--- src/rtl/rv32_pkg.sv ---
// Shared RV32 encodings: ALU select codes, operand-select constants and the
// ID/EX pipeline register layout.
package rv32_pkg;

  typedef enum logic [4:0] {
    ALU_PASS   = 5'h00,
    ALU_ADD    = 5'h01,
    ALU_SUB    = 5'h02,
    ALU_SLL    = 5'h03,
    ALU_SLT    = 5'h04,
    ALU_SLTU   = 5'h05,
    ALU_XOR    = 5'h06,
    ALU_SRL    = 5'h07,
    ALU_SRA    = 5'h08,
    ALU_OR     = 5'h09,
    ALU_AND    = 5'h0A,
    ALU_MUL    = 5'h0B,
    ALU_MULH   = 5'h0C,
    ALU_MULHSU = 5'h0D,
    ALU_MULHU  = 5'h0E,
    ALU_DIV    = 5'h0F,
    ALU_DIVU   = 5'h10,
    ALU_REM    = 5'h11,
    ALU_REMU   = 5'h12
  } aluop_e;

  localparam logic OP1SEL_RS1 = 1'b0;
  localparam logic OP1SEL_PC  = 1'b1;
  localparam logic OP2SEL_RS2 = 1'b0;
  localparam logic OP2SEL_IMM = 1'b1;

  // A bubble is this struct cleared to all zeros.
  typedef struct packed {
    logic        valid;
    logic        regwrite;
    logic        memread;
    logic        memwrite;
    logic [4:0]  aluop;
    logic [4:0]  rd;
    logic [4:0]  rs1;
    logic [4:0]  rs2;
    logic        op1sel;
    logic        op2sel;
    logic [31:0] pc;
    logic [31:0] rs1_data;
    logic [31:0] rs2_data;
    logic [31:0] imm;
  } ex_regs_t;

endpackage

--- src/rtl/forward_unit.sv ---
// Picks one source operand from EX/MEM, MEM/WB or the registered value.
// Index 0 is never forwarded; MEM beats WB when both match.
module forward_unit
  import rv32_pkg::*;
(
  input  logic [4:0]  rs_i,
  input  logic [31:0] rs_data_i,
  input  logic [4:0]  mem_rd_i,
  input  logic        mem_regwrite_i,
  input  logic [31:0] mem_result_i,
  input  logic [4:0]  wb_rd_i,
  input  logic        wb_regwrite_i,
  input  logic [31:0] wb_result_i,
  output logic [31:0] fwd_o
);

  logic mem_hit_s;
  logic wb_hit_s;

  assign mem_hit_s = mem_regwrite_i && (mem_rd_i != 5'd0) && (mem_rd_i == rs_i);
  assign wb_hit_s  = wb_regwrite_i  && (wb_rd_i  != 5'd0) && (wb_rd_i  == rs_i);

  // Priority select of the forwarded operand value.
  always_comb begin
    fwd_o = rs_data_i;
    if (mem_hit_s) begin
      fwd_o = mem_result_i;
    end else if (wb_hit_s) begin
      fwd_o = wb_result_i;
    end else begin
      fwd_o = rs_data_i;
    end
  end

endmodule

--- src/rtl/id_ex_stage.sv ---
// ID/EX pipeline register with load-use hazard detection, bubble insertion,
// operand forwarding into the ALU and a load-use stall counter.
module id_ex_stage
  import rv32_pkg::*;
(
  input  logic        CLK,
  input  logic        RESET,
  input  logic        ID_VALID,
  input  logic [31:0] ID_PC,
  input  logic [31:0] ID_RS1_DATA,
  input  logic [31:0] ID_RS2_DATA,
  input  logic [31:0] ID_IMM,
  input  logic [4:0]  ID_RS1,
  input  logic [4:0]  ID_RS2,
  input  logic [4:0]  ID_RD,
  input  logic [4:0]  ID_ALUOP,
  input  logic        ID_OP1SEL,
  input  logic        ID_OP2SEL,
  input  logic        ID_REGWRITE,
  input  logic        ID_MEMREAD,
  input  logic        ID_MEMWRITE,
  input  logic [4:0]  MEM_RD,
  input  logic        MEM_REGWRITE,
  input  logic [31:0] MEM_RESULT,
  input  logic [4:0]  WB_RD,
  input  logic        WB_REGWRITE,
  input  logic [31:0] WB_RESULT,
  input  logic        FLUSH,
  input  logic        HOLD,
  output logic        STALL,
  output logic [31:0] DATA1,
  output logic [31:0] DATA2,
  output logic [4:0]  ALUOP,
  output logic        EX_VALID,
  output logic        EX_REGWRITE,
  output logic        EX_MEMREAD,
  output logic        EX_MEMWRITE,
  output logic [31:0] EX_PC,
  output logic [31:0] EX_STORE_DATA,
  output logic [4:0]  EX_RD,
  output logic [31:0] STALL_COUNT
);

  ex_regs_t    ex_q, ex_d;
  logic [31:0] stall_count_q, stall_count_d;
  logic        r1_hazard_s, r2_hazard_s, stall_s;
  logic [31:0] fwd_rs1_s, fwd_rs2_s;

  // A store also needs rs2 even when OP2SEL picks the immediate.
  assign r1_hazard_s = (ID_RS1 == ex_q.rd) && (ID_OP1SEL == OP1SEL_RS1);
  assign r2_hazard_s = (ID_RS2 == ex_q.rd) && ((ID_OP2SEL == OP2SEL_RS2) || ID_MEMWRITE);
  assign stall_s     = ID_VALID && ex_q.valid && ex_q.memread && (ex_q.rd != 5'd0)
                       && (r1_hazard_s || r2_hazard_s);

  // Next-state: HOLD freezes, FLUSH or STALL bubbles, otherwise accept decode.
  always_comb begin
    ex_d          = ex_q;
    stall_count_d = stall_count_q;
    if (HOLD) begin
      ex_d = ex_q;
    end else if (FLUSH || stall_s) begin
      ex_d = '0;
    end else begin
      ex_d.valid    = ID_VALID;
      ex_d.regwrite = ID_REGWRITE;
      ex_d.memread  = ID_MEMREAD;
      ex_d.memwrite = ID_MEMWRITE;
      ex_d.aluop    = ID_ALUOP;
      ex_d.rd       = ID_RD;
      ex_d.rs1      = ID_RS1;
      ex_d.rs2      = ID_RS2;
      ex_d.op1sel   = ID_OP1SEL;
      ex_d.op2sel   = ID_OP2SEL;
      ex_d.pc       = ID_PC;
      ex_d.rs1_data = ID_RS1_DATA;
      ex_d.rs2_data = ID_RS2_DATA;
      ex_d.imm      = ID_IMM;
    end
    if (stall_s && !HOLD) begin
      stall_count_d = stall_count_q + 32'd1;
    end else begin
      stall_count_d = stall_count_q;
    end
  end

  // Pipeline and counter state registers.
  always_ff @(posedge CLK or posedge RESET) begin
    if (RESET) begin
      ex_q          <= '0;
      stall_count_q <= 32'd0;
    end else begin
      ex_q          <= ex_d;
      stall_count_q <= stall_count_d;
    end
  end

  forward_unit u_fwd_rs1 (
    .rs_i           (ex_q.rs1),
    .rs_data_i      (ex_q.rs1_data),
    .mem_rd_i       (MEM_RD),
    .mem_regwrite_i (MEM_REGWRITE),
    .mem_result_i   (MEM_RESULT),
    .wb_rd_i        (WB_RD),
    .wb_regwrite_i  (WB_REGWRITE),
    .wb_result_i    (WB_RESULT),
    .fwd_o          (fwd_rs1_s)
  );

  forward_unit u_fwd_rs2 (
    .rs_i           (ex_q.rs2),
    .rs_data_i      (ex_q.rs2_data),
    .mem_rd_i       (MEM_RD),
    .mem_regwrite_i (MEM_REGWRITE),
    .mem_result_i   (MEM_RESULT),
    .wb_rd_i        (WB_RD),
    .wb_regwrite_i  (WB_REGWRITE),
    .wb_result_i    (WB_RESULT),
    .fwd_o          (fwd_rs2_s)
  );

  // Operands are combinational from the EX registers so the ALU sees no extra cycle.
  assign STALL         = stall_s;
  assign DATA1         = (ex_q.op1sel == OP1SEL_PC)  ? ex_q.pc  : fwd_rs1_s;
  assign DATA2         = (ex_q.op2sel == OP2SEL_IMM) ? ex_q.imm : fwd_rs2_s;
  assign EX_STORE_DATA = fwd_rs2_s;
  assign ALUOP         = ex_q.aluop;
  assign EX_VALID      = ex_q.valid;
  assign EX_REGWRITE   = ex_q.regwrite;
  assign EX_MEMREAD    = ex_q.memread;
  assign EX_MEMWRITE   = ex_q.memwrite;
  assign EX_PC         = ex_q.pc;
  assign EX_RD         = ex_q.rd;
  assign STALL_COUNT   = stall_count_q;

endmodule
--- config.mk ---
export PLATFORM = asap7
export DESIGN_NAME = id_ex_stage
export DESIGN_NICKNAME = d
export VERILOG_FILES = /design/src/rtl/rv32_pkg.sv /design/src/rtl/forward_unit.sv /design/src/rtl/id_ex_stage.sv
export SDC_FILE = /design/constraint.sdc
export NUM_CORES = 1
export LEC_CHECK = 0
export BUFFER_PORTS_ARGS = -buffer_cell BUFx2_ASAP7_75t_R
export CORE_MARGIN = 2
export CORE_UTILIZATION = 53
export CORNER = WC
export DETAILED_ROUTE_END_ITERATION = 8
export GPL_TIMING_DRIVEN = 0
export PLACE_DENSITY = 0.94
export SYNTH_ARGS = -nofsm -noshare
export SYNTH_HDL_FRONTEND = slang
export SYNTH_SLANG_ARGS = --single-unit
--- constraint.sdc ---
# times in ps, capacitances in fF
create_clock -name CLK -period 1250 [get_ports CLK]
set_clock_uncertainty 15 [all_clocks]
set_input_delay 250 -clock CLK [delete_from_list [all_inputs] [get_ports CLK]]
set_output_delay 250 -clock CLK [all_outputs]
set_load 0.5 [all_outputs]
==> metrics.md <==
| Metric | Value |
|---|---|
| Status | completed |
| Pwr Density | between 1500 and 2000 nW/µm² |
| Sequential share of the synthesized area | between 40% and 50% |
| Yosys warning total | 1 |
| Arr. time, crit path | just under 700 ps |
| Area occupied by multi-input gates | about 71 µm² |
| Detailed Route Iter0 Violations | 454 |
| Final Cell Area | roughly 210 µm² |
| Number of clock sinks | about 190 |
| M4 Wirelength | approximately 1000 µm |
| Register cell area after layout | ~71 µm² |
| Final Max Slew Viols | 0 |
| Initial core utilization | around 54% |
| Cells after synthesis | 1157 |
| Clock share of power | a little over a third |
| Pint | approximately 0.21 mW |
| TritonCTS buffer count | 17 |
| CP Capture Type | output pin |
| Critical Path Fanout Max | 10 |
| Most common cell after layout, fill and taps aside | BUFx2 |
| Clk buf depth | 2 |
| Post-DR vias/cell | between 7 and 8 |
| Reg clk slew, reported paths | 27 ps |
| Die Ht | 21.5 µm |
| DRT M2 WL | ~1600 µm |
| PortBufs | approximately 400 |
| Setup violators final | 0 |
| Min Hold Slack | roughly 76 ps |
| Cell row count | 64 |
| Post_cts resized | 0 |
| Most frequent CP cell | BUFx2 |
| Placer Congestion | 0.654 |
| Clk Latency, worst-skew pair | roughly 130 ps |
| Die Footprint | between 400 and 500 µm² |
| Final min period | between 900 and 1000 ps |
| First-pass GRT wire length | ~8000 µm |
| Layout area overhead | 29.8% |
| Clk root buf | BUFx4 |
| Hold-fix buffers, CTS | 0 |
| Psw | ~0.10 mW |
| Drt drc | 0 |
| Yosys cell types | 33 |
| Routed WL | around 5600 µm |
| Grt ovf | 0 |
| First-pass detailed-route iteration total | 4 |
| Slowest stage delay, CP | 64 ps |
| Yosys reg bits | 186 |
| Fraction of layout cells with a size suffix above 1 | between 40% and 50% |
| FFs w/ async S/R, synth | between 90% and 100% |
| Final hold vios | 0 |
| Worst EP required | 985 ps |
| Post-CTS Setup Repair Bufs | 0 |
| WL/cell | just under 3 µm |
| TNS Setup | 0 ps |
| Reg-to-reg setup timing slack | between 600 and 700 ps |
| Total global routing track utilization | between 10 and 15% |
| DP Area | roughly 210 µm² |
| Fin crit share | about 76% |
| Maximum VDD drop | 0.901 mV |
| # diodes | 0 |
| Setup Crit Path Kind | primary input to output pin |
| Via count | ~15000 |
| Combinational power share | around 30% |
| P_leak | between 2000 and 2500 nW |
| Max layer used | M6 |
| Layout fillers | 1455 |
| Mean Syn Cell Area | between 0.1 and 0.15 µm² |
| Slew @ Worst Pin | around 120 ps |
| Post-synth top flop | DFFASRHQNx1 |
| Commonest non-fill, non-tap cells in the layout | 533 x BUFx2, 252 x INVx1, 186 x DFFASRHQNx1, 186 x TIEHIx1, 186 x AO22x1 |
| Unrepaired setup endpoints after global routing | no |
| Max-Slew Margin vs Limit | 63.2% |
| Crit-path cells | BUFx2, OR4x1, OA21x2, BUFx2, NAND2x1, BUFx2, OA211x2, OAI22x1, BUFx2 |
| Reg power frac | 34.8% |
| DP HPWL | around 4500 µm |
| Maxcap violations | 0 |
| Die Width | about 22 µm |
| Final #Nets | between 2000 and 2500 |
| Switching share of power | about a third |
| CP Launch Type | primary input |
| H-tree levels | 4 |
| Setup ws final | 295 ps |
| Setup WS pre-CTS | roughly 300 ps |
| Critical Path Slowest Stage Cell | BUFx2 |
| Fmax | 1050 MHz |
| HP Class | register to register |
| Cell Area, Synth | 162 µm² |
| CTS tree | done |
| Largest net degree at the start of global routing | 41 |
| Boundary Pins | between 400 and 500 |
| CORE AREA | between 300 and 400 µm² |
| Vias in the first global route | 13097 |
| Antenna viol nets, final | 0 |
| M3 WL | about 2500 µm |
[cells by family after synthesis]
kind of cell / synth area share, %
other cells: 0.0269
flops: 43.4
xor+xnor: 5.55
compound gates: 31.6
buf+inv: 12.9
simple gates: 6.45
[sequential cells by signal, summed over array words and instances (netlist names)]
register / count
ex_q: 108
EX_RD: 5
ALUOP: 5
EX_VALID: 1
STALL_COUNT: 32
EX_PC: 32
EX_MEMREAD: 1
EX_REGWRITE: 1
EX_MEMWRITE: 1
[power groups by stage]
stage                     Sequential [mW]  Combinational [mW]  Clock [mW]
after floorplan                     0.113              0.0567           0
after global placement              0.114              0.0897           0
after detailed placement            0.113              0.0923           0
after CTS                           0.111              0.0928       0.114
after global routing                0.111              0.0976       0.119
final                               0.111              0.0936       0.114
[cell type report]
class | count | area share, %
inverter | 253 | 5.27
sequential | 186 | 33.5
clock inverter | 10 | 0.464
clock buffer | 22 | 2.05
buffer | 134 | 4.72
timing repair buffer | 412 | 14.8
tap | 128 | 1.77
multi-input combinational | 583 | 33.6
tie | 186 | 3.86
[per-layer routing]
| layer | GRT usage, % | vias to the layer above |
|---|---|---|
| M7 | 0 | - |
| M6 | 0 | 0 |
| M5 | 6.52 | 6 |
| M4 | 8.45 | 300 |
| M3 | 26.5 | 1592 |
| M2 | 28.3 | 7635 |
| M1 | - | 5020 |
[cell usage after synthesis (2+ instances only)]
master / number / area (µm²)
NAND2x1: 2 / 0.175
AOI21x1: 34 / 3.97
XNOR2x2: 25 / 4.01
OR4x1: 18 / 1.84
AO221x1: 32 / 4.67
OR2x2: 3 / 0.262
XOR2x2: 29 / 4.65
AND2x2: 4 / 0.350
AOI22x1: 2 / 0.292
DFFASRHQNx1: 186 / 70.5
AND4x1: 2 / 0.204
OR4x2: 4 / 0.467
OR3x1: 15 / 1.31
BUFx3: 7 / 0.612
NAND3x1: 2 / 0.321
XNOR2x1: 2 / 0.350
NOR2x1: 4 / 0.350
AO21x1: 64 / 5.60
AO22x1: 186 / 24.4
AND5x1: 4 / 0.467
OR5x1: 9 / 1.05
NOR3x1: 2 / 0.321
AND3x1: 34 / 2.97
BUFx2: 126 / 9.19
OA21x2: 38 / 3.88
OR5x2: 2 / 0.262
INVx1: 253 / 11.1
OAI22x1: 32 / 4.67
OA211x2: 32 / 3.73
[worst paths after layout]
path | end | from | depth (start not counted)
max | DATA2[11] | WB_RD[4] | 9
min | STALL_COUNT[27] | STALL_COUNT[27] | 1
max reg2reg | EX_PC[16] | EX_RD[3] | 8
min reg2reg | STALL_COUNT[27] | STALL_COUNT[27] | 1
max in group asynchronous | ex_q[62] | RESET | 5
min in group asynchronous | ex_q[38] | RESET | 2
[per-stage QoR]
stage	cells	util, %	power (mW)
4_1_cts	1914	69.9	0.318
5_1_grt	1914	69.9	0.328
6_report	1914	69.9	0.318
3_5_place_dp	1882	68.2	0.205
3_3_place_gp	1877	67.6	0.203
2_1_floorplan	1342	-	0.169
[worst max-delay path: cells and delay by family]
kind | cells | cell delay [ps]
AO/OA/AOI/OAI | 3 | 126
buffers and inverters | 4 | 194
AND/OR/NAND/NOR | 2 | 116
Power figures use the tool's default switching activity.
